File: src/rtl/dispatch_pkg.sv
// Shared types and opcode constants for the dispatch scheduler and its decoder.
package dispatch_pkg;

  localparam int NUM_IQ = 4;

  typedef enum logic [1:0] {
    Q_INT  = 2'd0,
    Q_MULT = 2'd1,
    Q_DIV  = 2'd2,
    Q_LDST = 2'd3
  } queue_e;

  typedef enum logic {
    RUN   = 1'b0,
    FLUSH = 1'b1
  } state_e;

  localparam logic [6:0] OP_REG    = 7'b0110011;
  localparam logic [6:0] OP_IMM    = 7'b0010011;
  localparam logic [6:0] OP_LUI    = 7'b0110111;
  localparam logic [6:0] OP_AUIPC  = 7'b0010111;
  localparam logic [6:0] OP_BRANCH = 7'b1100011;
  localparam logic [6:0] OP_JAL    = 7'b1101111;
  localparam logic [6:0] OP_JALR   = 7'b1100111;
  localparam logic [6:0] OP_LOAD   = 7'b0000011;
  localparam logic [6:0] OP_STORE  = 7'b0100011;

  localparam logic [6:0] FUNCT7_MULDIV = 7'b0000001;

  function automatic logic [NUM_IQ-1:0] queue_onehot(input queue_e q);
    return NUM_IQ'(1) << q;
  endfunction

endpackage

File: src/rtl/instr_class_dec.sv
// Combinational classifier: maps an instruction onto its issue queue or flags it illegal.
module instr_class_dec
  import dispatch_pkg::*;
#(
  parameter int WIDTH = 32
) (
  input  logic [WIDTH-1:0]  instr,
  output logic [NUM_IQ-1:0] queue_oh,
  output logic              illegal
);

  logic [6:0] opcode;
  logic [6:0] funct7;
  logic [2:0] funct3;
  logic       unused_ok;

  assign opcode    = instr[6:0];
  assign funct3    = instr[14:12];
  assign funct7    = instr[31:25];
  assign unused_ok = ^instr;

  always_comb begin
    queue_oh = '0;
    illegal  = 1'b0;
    case (opcode)
      OP_REG: begin
        if (funct7 == FUNCT7_MULDIV)
          queue_oh = funct3[2] ? queue_onehot(Q_DIV) : queue_onehot(Q_MULT);
        else
          queue_oh = queue_onehot(Q_INT);
      end
      OP_IMM, OP_LUI, OP_AUIPC, OP_BRANCH, OP_JAL, OP_JALR:
        queue_oh = queue_onehot(Q_INT);
      OP_LOAD, OP_STORE:
        queue_oh = queue_onehot(Q_LDST);
      default:
        illegal = 1'b1;
    endcase
  end

endmodule

File: src/rtl/dispatch_sched.sv
// Drains the fetch queue through a one-entry stage into four issue queues, tagging each
// dispatch from a ROB tag counter; a mispredict flush empties the fetch queue and reloads the tag.
module dispatch_sched
  import dispatch_pkg::*;
#(
  parameter int WIDTH   = 32,
  parameter int TAG_W   = 5,
  parameter int STALL_W = 16
) (
  input  logic               clk,
  input  logic               rst,
  input  logic               ifq_empty,
  input  logic [WIDTH-1:0]   ifq_data,
  output logic               ifq_pull,
  input  logic [NUM_IQ-1:0]  iq_full,
  output logic [NUM_IQ-1:0]  iq_push,
  output logic [WIDTH-1:0]   iq_instr,
  output logic [TAG_W-1:0]   iq_tag,
  input  logic               rob_full,
  input  logic               flush,
  input  logic [TAG_W-1:0]   flush_tag,
  output logic               flush_busy,
  output logic               illegal,
  output logic [STALL_W-1:0] stall_cnt
);

  state_e              state_reg;
  logic                valid_reg;
  logic [WIDTH-1:0]    instr_reg;
  logic [NUM_IQ-1:0]   qsel_reg;
  logic [TAG_W-1:0]    tag_reg;
  logic [STALL_W-1:0]  stall_reg;
  logic                illegal_reg;

  logic [NUM_IQ-1:0]   dec_oh;
  logic                dec_illegal;
  logic [NUM_IQ-1:0]   target_full;
  logic                stage_fire;

  instr_class_dec #(.WIDTH(WIDTH)) u_dec (
    .instr    (ifq_data),
    .queue_oh (dec_oh),
    .illegal  (dec_illegal)
  );

  // Only the full flag of the queue this entry targets matters.
  generate
    for (genvar gi = 0; gi < NUM_IQ; gi++) begin : g_iq
      assign target_full[gi] = qsel_reg[gi] & iq_full[gi];
      assign iq_push[gi]     = qsel_reg[gi] & stage_fire;
    end
  endgenerate

  assign stage_fire = valid_reg & ~(|target_full) & ~rob_full & ~flush & (state_reg == RUN);

  always_comb begin
    ifq_pull = 1'b0;
    if (rst && !flush) begin
      case (state_reg)
        RUN:     ifq_pull = !ifq_empty && (!valid_reg || stage_fire);
        FLUSH:   ifq_pull = !ifq_empty;
        default: ifq_pull = 1'b0;
      endcase
    end
  end

  always_ff @(posedge clk or negedge rst) begin
    if (!rst) begin
      state_reg   <= RUN;
      valid_reg   <= 1'b0;
      instr_reg   <= '0;
      qsel_reg    <= '0;
      tag_reg     <= '0;
      stall_reg   <= '0;
      illegal_reg <= 1'b0;
    end else begin
      illegal_reg <= 1'b0;
      if (flush) begin
        valid_reg <= 1'b0;
        tag_reg   <= flush_tag;
        state_reg <= FLUSH;
      end else begin
        case (state_reg)
          RUN: begin
            if (stage_fire)
              tag_reg <= tag_reg + 1'b1;
            else if (valid_reg && stall_reg != '1)
              stall_reg <= stall_reg + 1'b1;
            // Illegal heads are consumed but never occupy the stage.
            if (ifq_pull) begin
              valid_reg   <= !dec_illegal;
              instr_reg   <= ifq_data;
              qsel_reg    <= dec_oh;
              illegal_reg <= dec_illegal;
            end else if (stage_fire) begin
              valid_reg <= 1'b0;
            end
          end
          FLUSH: begin
            if (ifq_empty)
              state_reg <= RUN;
          end
          default: state_reg <= RUN;
        endcase
      end
    end
  end

  assign iq_instr   = instr_reg;
  assign iq_tag     = tag_reg;
  assign flush_busy = (state_reg == FLUSH);
  assign illegal    = illegal_reg;
  assign stall_cnt  = stall_reg;

endmodule

File: config.mk
export PLATFORM = ihp-sg13g2
export DESIGN_NAME = dispatch_sched
export DESIGN_NICKNAME = d
export VERILOG_FILES = /design/src/rtl/dispatch_pkg.sv /design/src/rtl/instr_class_dec.sv /design/src/rtl/dispatch_sched.sv
export SDC_FILE = /design/constraint.sdc
export NUM_CORES = 1
export LEC_CHECK = 0
export BUFFER_PORTS_ARGS = -buffer_cell sg13g2_buf_2
export CAP_MARGIN = 20
export CELL_PAD_IN_SITES_DETAIL_PLACEMENT = 0
export CELL_PAD_IN_SITES_GLOBAL_PLACEMENT = 2
export CORE_MARGIN = 25
export CORE_UTILIZATION = 34
export DETAILED_ROUTE_END_ITERATION = 16
export GPL_TIMING_DRIVEN = 0
export PLACE_DENSITY_LB_ADDON = 0.1
export SYNTH_ARGS = -nofsm -noshare
export SYNTH_HDL_FRONTEND = slang
export SYNTH_SLANG_ARGS = --single-unit
export TNS_END_PERCENT = 100
File: constraint.sdc
create_clock -name clk -period 1.62 [get_ports clk]
set_input_delay 0.324 -clock clk [delete_from_list [all_inputs] [get_ports clk]]
set_output_delay 0.324 -clock clk [all_outputs]
set_load 0.05 [all_outputs]
After elaboration in Yosys (flattened, before gate mapping)
Cells that the tools add are included.

operators by class
  muxes and demuxes = 19
  reductions and logical operators = 17
  bitwise logic cells = 17
  $add $sub $neg = 2
  equal/unequal tests = 12

operator list
  cell                   count
  $eq 7x6->1 const B     3
  $eq 7x7->1 const B     3
  $add 16x1->16 const B  1
  $ne 16x16->1 const B   1
  $mux 5                 3
  $eq 7x5->1 const B     2
  $and 1x1->1            12
  $mux 1                 12
  $pmux 4 s3             1
  $reduce_or 9->1        1
  $eq 7x1->1 const B     1
  $eq 7x2->1 const B     1
  $reduce_or 6->1        1
  $add 5x1->5 const B    1
  $not 1->1              5
  $mux 4                 1
  $reduce_and 2->1       2
  $reduce_and 4->1       1
  $reduce_or 4->1        1
  $logic_and 1x1->1      3
  $logic_not 1->1        3
  $mux 3                 1
  $reduce_and 3->1       1
  $reduce_bool 3->1      1
  other kinds (5)        5

storage, ports and cells
  flip-flop bits (word level) = 60
  output and inout port bits = 60

Logic depth before layout (Yosys ltp)
Gate-level depths: netlist (run 1).

  depth in word-level cells = 14
  gate-level depth with buffers = 7

Hierarchy
A second synthesis (run 1) with hierarchy kept.

second synthesis, totals
  cells, all modules = 223
  area, all modules = 4889.7 um2

modules (own cells, without submodules)
  module           instances  seq. area each (um2)  cells an instance  area each (um2)
  dispatch_sched   1          2939.3                201                4664.7
  instr_class_dec  1          0.0                   22                 225.0

Worst setup path after synthesis (run 1)
OpenSTA, ideal clock, no wires.

  path kind = in2out
  from = in iq_full[2]
  to = out ifq_pull
  arrival = 1281 ps
  path slack = 15 ps
  buffers on the path = 0
  cell stages on the path = 4
  cell sequence = a22oi_1 nand3_1 and2_1 nor4_1

between the ends
  longest elaborated chain between the ends = 11

RTL lines
  what                      line                  source
  start, declared           dispatch_sched.sv:15  input logic [NUM_IQ-1:0] iq_full,
  $and 1x1->1               dispatch_sched.sv:49  assign target_full[gi] = qsel_reg[gi] & iq_full[gi];
  $reduce_or 4->1           dispatch_sched.sv:54  assign stage_fire = valid_reg & ~(|target_full) & ~rob_full & ~flush & (state_reg == RUN);
  $not 1->1                 dispatch_sched.sv:54
  $and 1x1->1 (4 in a row)  dispatch_sched.sv:54
  $logic_or 1x1->1          dispatch_sched.sv:60  RUN: ifq_pull = !ifq_empty && (!valid_reg || stage_fire);
  $logic_and 1x1->1         dispatch_sched.sv:60
  $pmux 1 s2                dispatch_sched.sv:59  case (state_reg)
  $mux 1                    dispatch_sched.sv:58  if (rst && !flush) begin
  end, declared             dispatch_sched.sv:14  output logic ifq_pull,

Every way passes these cells.

Worst setup path in the final report (run 1)
  from = reg qsel_reg[2]
  to = out iq_push[1]

between the ends
  longest elaborated chain between the ends = 8

RTL lines
  what                      line                  source
  start, declared           dispatch_sched.sv:30  logic [NUM_IQ-1:0] qsel_reg;
  start signal, assigned    dispatch_sched.sv:93  qsel_reg <= dec_oh;
  $and 1x1->1               dispatch_sched.sv:49
  $reduce_or 4->1           dispatch_sched.sv:54
  $not 1->1                 dispatch_sched.sv:54
  $and 1x1->1 (4 in a row)  dispatch_sched.sv:54
  $and 1x1->1               dispatch_sched.sv:50  assign iq_push[gi] = qsel_reg[gi] & stage_fire;
  end, declared             dispatch_sched.sv:16  output logic [NUM_IQ-1:0] iq_push,

Every way passes these cells.

==> impl_metrics.ini, run 1 <==
[place]
place_hpwl_mm = 9.16
gp_congestion = 0.548
port_buffers = 105
placed_area_sq_um = 6030
dp.cells = 341

[synthesis]
synth-seq-cells = 60
synth_area_sq_um = 4960
synth_area_per_cell_sq_um = 22.6
synth.distinct_cells = 31
synth_nets = 266
yosysWarnings = 1
synth_xor_area_frac = 0.0439
synth.area.mux_share = 0.150
syn_inst = 220
synth_compound_area_frac = 0.0321
yosys.area_share.simple = 0.149
synth.yosys.seq_area_share = 0.592
synth_comb_area_leader = multiplexers

[route]
firstDrtPassIters = 4
detail-route-antenna-nets = 0
wl_per_cell_um = 30.9
drt_wl_total_mm = 11.5
drt-initial-drc-count = 67
drc = 0
avgViaCountPerCell = 5.58
vias = 2081

[clock_tree]
cts_buffers = 17
cts_tree = built
htree_num_levels = 4
cts-root-buf = buf_4
hold_buffers = 0
cts_sinks = 60
cts_buffer_depth = 2
clkTransAtPathRegs_ns = 0.03
insertion_delay_ns = 0.33

[critical_path]
reg2reg_to = iq_instr[31]$_DFFE_PN0P_
worstSetupStartpointType = flip-flop
path_class = flip-flop to output port
arrival_ns = 1.23
worstPathMaxFanout = 5
ff2ff_path_depth = 11
end_kind = output port
reg2reg_from = qsel_reg[2]$_DFFE_PN0P_
rrSetupSlack_ns = 0.16
cp.required_ns = 1.30

[pwr]
power.density_nw_per_um2 = 640
ir_drop_v = 0.00705
leakagePower_uw = 0.505

[min_path]
min_to = iq_tag[2]$_DFFE_PN0P_
min_path_type = primary input to flip-flop
hp-start = flush_tag[2]
holdPathStages = 3

[cells_and_area]
largest_register_ffs = 32
final_cells = 373
area_growth_pct = 34.5
fillCellCount = 830
nets = 417
layout-drive-gt1-share = 0.394
stdcell_area_sq_um = 6680
regArea_sq_um = 2940
multiInputGateArea_sq_um = 1880
num_antenna_cells = 0
fin_util = 0.475

[sta]
fin_setup_tns_ns = 0
fmax_mhz = 642
skew_ns = 0.00557
rsz0062_at_grt = yes
min_period_over_period = 0.961
drv_fanout = 1
finalHoldViolations = 0
setup_viol = 0
drv_slew = 0
fin_crit_ns = 1.56
tightest_slew_ns = 0.361
relSlewSlack = 0.856

[global_route]
grt_max_degree = 17
grt_pass1_vias = 2333
grt_overflow = 0
gr-usage-all-layers = 0.0542
antenna_found_initial = 0
grt_pass1_wl_mm = 16.7

[die]
rows = 31
core_area_sq_um = 14100
dieHeight_um = 171
die_area_sq_um = 29200
tap_cells = 0
die_w_um = 171
ios = 106
start_util = 0.353

[status]
status = complete, but fails checks
violations = max-fanout violations

[job]
cap_violations = 0
[logic make-up (layout without fill, tap and decap cells)]
family          count (synthesis)  in the layout
compound gates                 16             16
buf+inv                        14            167
mux                            41             41
xor+xnor                       15             15
flops                          60             60
simple gates                   74             74
[through the flow]
step	hold slack [ns]	total power (uW)	setup slack, ns
detailed placement	0.298	3110	-0.705
floorplan	0.307	2830	0.0150
CTS	0.142	4310	0.00880
global route	0.130	4430	-0.0460
finish	0.155	4270	0.0630
global placement	0.299	3100	-0.455
[routing by layer]
layer   GRT usage  vias to the layer above  routed length, um
Metal1          -                     1136                  -
Metal2      0.135                      943               6350
Metal3     0.0870                        2               5150
Metal4          0                        0                  8
Metal5          0                        -                  0
[what timing repair did]
item / 4_1_cts / 5_1_grt
setup buffers: 7 / 6
resized for setup: 23 / 6
endpoints found under the hold margin: 0 / 0
setup endpoints to repair: 34 / 29
pin swaps: 2 / 8
[cells in the mapped netlist (all sizes together)]
master	n	area [sq um]
nand2b	3	27.2
nand3b	1	12.7
xnor2	10	145
and4	2	29.0
xor2	5	72.6
and3	3	38.1
dfrbpq	60	2940
nor4	7	87.1
or3	2	27.2
o21ai	8	72.6
mux2	41	744
nand4	8	87.1
buf	6	118
a21oi	2	18.1
nand3	10	90.7
nor2	8	58.1
nand2	11	83.5
nor3	8	94.3
a21o	2	25.4
inv	8	45.4
and2	8	72.6
a22oi	4	43.4
nor2b	3	30.8
[worst max-delay path by stage]
stage               depth (start not counted)  slack (ns)                        to                    start
floorplan                                   4        0.02                  ifq_pull               iq_full[2]
global placement                            7       -0.45  iq_instr[19]$_DFFE_PN0P_                      rst
detailed placement                         11       -0.71  iq_instr[25]$_DFFE_PN0P_                      rst
CTS                                         6       0.009                iq_push[1]  qsel_reg[2]$_DFFE_PN0P_
global route                                6       -0.05                iq_push[1]  qsel_reg[2]$_DFFE_PN0P_
finish                                      6        0.06                iq_push[1]  qsel_reg[2]$_DFFE_PN0P_
[critical path, stage by stage (launching register included)]
cell      delay (ns)
dfrbpq_2        0.19
a22oi_1         0.11
and3_2          0.19
buf_8           0.09
and2_2          0.12
and2_1          0.11
buf_8           0.09
[final cells by class]
cell class | instances | area share
Multi-Input combinational cell | 146 | 0.282
Sequential cell | 60 | 0.441
Clock inverter | 4 | 0.00326
Inverter | 8 | 0.00680
Clock buffer | 17 | 0.0587
Timing Repair Buffer | 133 | 0.192
Buffer | 5 | 0.0163
[layout by cell type, fill, tap and decap left out, types with 3 or more instances in the layout]
master and instances:
buf_2 100, dfrbpq_1 58, mux2_1 41, buf_8 26, buf_1 22, inv_1 11, nand3_1 10, nand2_1 10
xnor2_1 10, nor2_1 8, o21ai_1 8, nand4_1 8, buf_4 7, and2_1 7, nor3_1 5, xor2_1 5
a22oi_1 4, nor4_1 4, nor4_2 3, nand2b_1 3, nor3_2 3
[report_power, final]
part | total (uW) | switching, uW | internal, uW
clock network | 1180 | 427 | 750
logic | 759 | 496 | 263
registers | 2330 | 70.3 | 2260
total | 4270 | 994 | 3280
(Power assumes the default switching activity.)
==> run 2, diff against run 1 <==
==> constraint.sdc (replaced) <==
create_clock -name clk -period 1.7 [get_ports clk]
set_input_delay 0.34 -clock clk [delete_from_list [all_inputs] [get_ports clk]]
set_output_delay 0.34 -clock clk [all_outputs]
set_load 0.05 [all_outputs]
==> impl_metrics.ini, run 2 (synthesis gave the netlist of run 1 again) <==
[critical_path]
crit_slowest_cell = dfrbpq_2
path_delay_family = simple AND/OR/NAND/NOR gates
cp.required_ns = 1.36
rrSetupSlack_ns = 0.13
path_depth = 7
worstSetupStartpointType = flip-flop
path_common_cell = buf_1
reg2reg_to = iq_instr[31]$_DFFE_PN0P_
critical_path_buf_inv_count = 3
reg2reg_from = qsel_reg[2]$_DFFE_PN0P_
crit_start = qsel_reg[2]$_DFFE_PN0P_
end_kind = output port
arrival_ns = 1.27
critical_path.endpoint = ifq_pull
cp_cell_sequence = a22oi_1 > buf_1 > buf_1 > nand3_1 > and2_1 > nor4_2 > buf_8
path_class = flip-flop to output port
slowest_delay_ns = 0.19
worstPathMaxFanout = 3
ff2ff_path_depth = 12

[pwr]
p_total_uw = 4060
switchingPower_uw = 943
ir_drop_v = 0.00550
p_seq_frac = 0.547
combPwrFrac = 0.178
leakagePower_uw = 0.504
power.density_nw_per_um2 = 610
p_clk_frac = 0.276
internal-power_uw = 3120
swShare = 0.232

[min_path]
min_path_type = primary input to flip-flop

[sta]
drv_fanout = 1
fin_setup_tns_ns = 0
fin_ws_ns = 0.0879
min_period_over_period = 0.948
skew_ns = 0.00500
setup_viol = 0
fin_crit_ns = 1.61
tightest_slew_ns = 0.361
rsz0062_at_grt = yes
relSlewSlack = 0.856
finalHoldViolations = 0
fmax_mhz = 620
drv_slew = 0

[status]
violations = max-fanout violations
status = complete, but fails checks

[place]
place_hpwl_mm = 9.16
gp_congestion = 0.548
dp.cells = 341
pre_cts_slack_ns = -0.641
port_buffers = 105
placed_area_sq_um = 6030

[clock_tree]
cts_buffers = 17
cts-root-buf = buf_4
insertion_delay_ns = 0.33
clkTransAtPathRegs_ns = 0.03
cts_sinks = 60
cts_tree = built
hold_buffers = 0
cts_buffer_depth = 2
htree_num_levels = 4

[route]
drt_wl_total_mm = 11.5
wl_per_cell_um = 30.7
detail-route-antenna-nets = 0
firstDrtPassIters = 4
avgViaCountPerCell = 5.62
drc = 0
drt-initial-drc-count = 65
vias = 2107

[die]
dieHeight_um = 171
rows = 31
die_area_sq_um = 29200
core_area_sq_um = 14100
die_w_um = 171
start_util = 0.353
tap_cells = 0
ios = 106

[global_route]
grt_overflow = 0
top_usage_layer = Metal2
grt_pass1_wl_mm = 16.6
gr-usage-all-layers = 0.0541
grt_max_degree = 17
use_metal4 = 0
metal3_usage = 0.0863
antenna_found_initial = 0
use_metal2 = 0.135
grt_pass1_vias = 2311

[cells_and_area]
stdcell_area_sq_um = 6670
final_common_cell = buf_2
final_cells = 375
num_antenna_cells = 0
largest_register_ffs = 32
layout-drive-gt1-share = 0.392
mostFrequentLayoutCells = buf_2, dfrbpq_1, mux2_1, buf_8, buf_1
area_growth_pct = 34.4
nets = 419

[job]
cap_violations = 0
-- run 2: final cells by class --
type                            instances  area, sq um
Clock buffer                           17          392
Sequential cell                        60         2940
Buffer                                  5          109
Fill cell                             833         7390
Clock inverter                          4         21.8
Multi-Input combinational cell        146         1880
Inverter                                8         45.4
Timing Repair Buffer                  135         1270
-- run 2: how the worst min path moves through the flow --
stage | start | end | slack, ns | depth (start not counted)
after detailed placement | stall_cnt[7]$_DFFE_PN0P_ | stall_cnt[7]$_DFFE_PN0P_ | 0.30 | 1
after global placement | stall_cnt[3]$_DFFE_PN0P_ | stall_cnt[3]$_DFFE_PN0P_ | 0.30 | 1
after floorplan | valid_reg$_DFFE_PN0P_ | valid_reg$_DFFE_PN0P_ | 0.31 | 2
final | flush_tag[2] | iq_tag[2]$_DFFE_PN0P_ | 0.17 | 3
after CTS | flush_tag[2] | iq_tag[2]$_DFFE_PN0P_ | 0.16 | 3
after global routing | flush_tag[2] | iq_tag[2]$_DFFE_PN0P_ | 0.15 | 3
-- run 2: timing repair --
action	in CTS	in global routing
resized for setup	18	7
pin swaps	2	5
endpoints found under the setup margin	34	29
setup buffers	4	10
-- run 2: through the flow --
stage | hold slack [ns] | utilization
5_1_grt | 0.146 | 0.474
2_1_floorplan | 0.307 | -
4_1_cts | 0.158 | 0.465
3_5_place_dp | 0.298 | 0.429
6_report | 0.171 | 0.474
3_3_place_gp | 0.299 | 0.421
-- run 2: tightest hold or removal path, stage by stage --
cell	delay (ns)
buf_2	0.06
nand2_1	0.04
o21ai_1	0.04
-- run 2: power by group through the flow --
stage               clock [uW]  sequential (uW)  combinational [uW]
detailed placement           0             2240                 731
finish                    1120             2220                 721
floorplan                    0             2560                 134
global route              1220             2240                 765
global placement             0             2240                 716
CTS                       1150             2230                 730
-- run 2: per-layer routing --
| metal | wire length [um] | vias up |
|---|---|---|
| Metal4 | 31 | 0 |
| Metal2 | 6340 | 954 |
| Metal3 | 5140 | 12 |
| Metal1 | - | 1141 |
| Metal5 | 0 | - |
==> run 3, diff against run 2 <==
--- a/config.mk
+++ b/config.mk
@@ -11,6 +11,7 @@
 export CELL_PAD_IN_SITES_GLOBAL_PLACEMENT = 2
 export CORE_MARGIN = 25
 export CORE_UTILIZATION = 34
+export CTS_CLUSTER_DIAMETER = 120
 export DETAILED_ROUTE_END_ITERATION = 16
 export GPL_TIMING_DRIVEN = 0
 export PLACE_DENSITY_LB_ADDON = 0.1
==> constraint.sdc (replaced) <==
create_clock -name clk -period 1.7 [get_ports clk]
set_input_delay 0.34 -clock clk [delete_from_list [all_inputs] [get_ports clk]]
set_output_delay 0.34 -clock clk [all_outputs]
set_load 0.1 [all_outputs]
==> impl_metrics.ini, run 3 (synthesis gave the netlist of run 1 again) <==
[clock_tree]
insertion_delay_ns = 0.33
cts_sinks = 60
cts-root-buf = buf_4
clkTransAtPathRegs_ns = 0.03
cts_buffers = 17
cts_tree = built
cts_buffer_depth = 2
htree_num_levels = 4

[die]
die_w_um = 171
start_util = 0.353
ios = 106
dieHeight_um = 171
rows = 31
tap_cells = 0
core_area_sq_um = 14100
die_area_sq_um = 29200

[place]
placed_area_sq_um = 6040
pre_cts_slack_ns = -0.913
port_buffers = 105
gp_congestion = 0.543
place_hpwl_mm = 9.08

[critical_path]
ff2ff_path_depth = 11
slowest_delay_ns = 0.20
cp.required_ns = 1.36
critical_path.endpoint = iq_push[1]
worstSetupStartpointType = flip-flop
arrival_ns = 1.26
path_common_cell = buf_8
cp_cell_sequence = a22oi_1 > and3_2 > buf_8 > and2_2 > and2_1 > buf_8
crit_start = qsel_reg[2]$_DFFE_PN0P_
crit_slowest_cell = dfrbpq_2
worstPathMaxFanout = 5
rrSetupSlack_ns = 0.18
path_class = flip-flop to output port
reg2reg_to = iq_instr[3]$_DFFE_PN0P_
reg2reg_from = qsel_reg[2]$_DFFE_PN0P_
end_kind = output port

[global_route]
antenna_found_initial = 0
grt_pass1_wl_mm = 16.7
gr-usage-all-layers = 0.0538
grt_pass1_vias = 2236
grt_overflow = 0
grt_max_degree = 17

[route]
wl_metal4_um = 6
detail-route-antenna-nets = 0
wl_per_cell_um = 29.7
firstDrtPassIters = 3
drc = 0
avgViaCountPerCell = 5.33
vias = 2042
drt-initial-drc-count = 56
wl_metal2_mm = 6.44
wl_metal3_mm = 4.95
drt_wl_total_mm = 11.4

[sta]
fin_crit_ns = 1.60
setup_viol = 0
rsz0062_at_grt = yes
fmax_mhz = 624
finalHoldViolations = 0
fin_setup_tns_ns = 0
fin_ws_ns = 0.0977
holdWs_ns = 0.176
drv_fanout = 1
tightest_slew_ns = 0.346
skew_ns = 0.00660
min_period_over_period = 0.943
drv_slew = 0
relSlewSlack = 0.862

[pwr]
p_clk_frac = 0.268
power.density_nw_per_um2 = 670
switchingPower_uw = 1320
swShare = 0.292
p_seq_frac = 0.493
ir_drop_v = 0.00748
combPwrFrac = 0.239
leakagePower_uw = 0.497
internal-power_uw = 3190

[job]
cap_violations = 0

[cells_and_area]
fin_util = 0.479
largest_register_ffs = 32
num_antenna_cells = 0
final_common_cell = buf_2
stdcell_area_sq_um = 6740
area_growth_pct = 35.8
mostFrequentLayoutCells = buf_2, dfrbpq_1, mux2_1, buf_1, buf_8
nets = 416
layout-drive-gt1-share = 0.389

[status]
violations = max-fanout violations
status = complete, but fails checks

[min_path]
min_path_type = primary input to flip-flop
==> run 3: per-stage QoR <==
step	total power (uW)	cells
2_1_floorplan	3050	220
3_3_place_gp	3320	325
3_5_place_dp	3320	341
4_1_cts	4560	375
5_1_grt	4680	383
6_report	4510	383
==> run 3: how the worst min path moves through the flow <==
| stage | from | end | slack [ns] | cells past startpoint |
|---|---|---|---|---|
| floorplan | valid_reg$_DFFE_PN0P_ | valid_reg$_DFFE_PN0P_ | 0.31 | 2 |
| global placement | stall_cnt[7]$_DFFE_PN0P_ | stall_cnt[7]$_DFFE_PN0P_ | 0.30 | 1 |
| detailed placement | stall_cnt[7]$_DFFE_PN0P_ | stall_cnt[7]$_DFFE_PN0P_ | 0.30 | 1 |
| CTS | ifq_empty | flush_busy$_DFF_PN0_ | 0.16 | 2 |
| global route | ifq_empty | flush_busy$_DFF_PN0_ | 0.15 | 2 |
| finish | ifq_empty | flush_busy$_DFF_PN0_ | 0.18 | 2 |
==> run 3: metal layers <==
layer   part of all wire  up-vias  track usage
Metal1                 -     1146            -
Metal5                 0        -            0
Metal2              0.57      894        0.133
Metal3              0.43        2       0.0873
Metal4           0.00053        0            0
==> run 3: timing repair <==
action                                 4_1_cts  5_1_grt
setup buffers                                3        9
endpoints found under the hold margin        0        0
pin swaps                                    2        3
hold buffers                                 0        0
setup endpoints to repair                   40       29
gates resized for setup                     26        1
gates cloned                                 0        0
==> run 3: cell type report <==
type | instances | area [sq um]
sequential | 60 | 2940
clock inverter | 4 | 21.8
buffer | 5 | 109
inverter | 8 | 45.4
clock buffer | 28 | 472
multi-input combinational | 146 | 1880
fill | 847 | 7320
timing repair buffer | 132 | 1260
==> run 3: power groups by stage <==
stage / Combinational, uW / Clock, uW / Sequential [uW]
after floorplan: 139 / 0 / 2920
after global placement: 1070 / 0 / 2240
after detailed placement: 1090 / 0 / 2240
after CTS: 1090 / 1250 / 2230
after global routing: 1120 / 1320 / 2240
final: 1080 / 1210 / 2220
==> run 3: worst max-delay path, delay by kind of cell, from the launching register on <==
kind                   cells  cell delay [ns]
AOI/OAI and AO/OA          1             0.11
buffers and inverters      2             0.20
and+or+nand+nor            3             0.43
DFF                        1             0.20
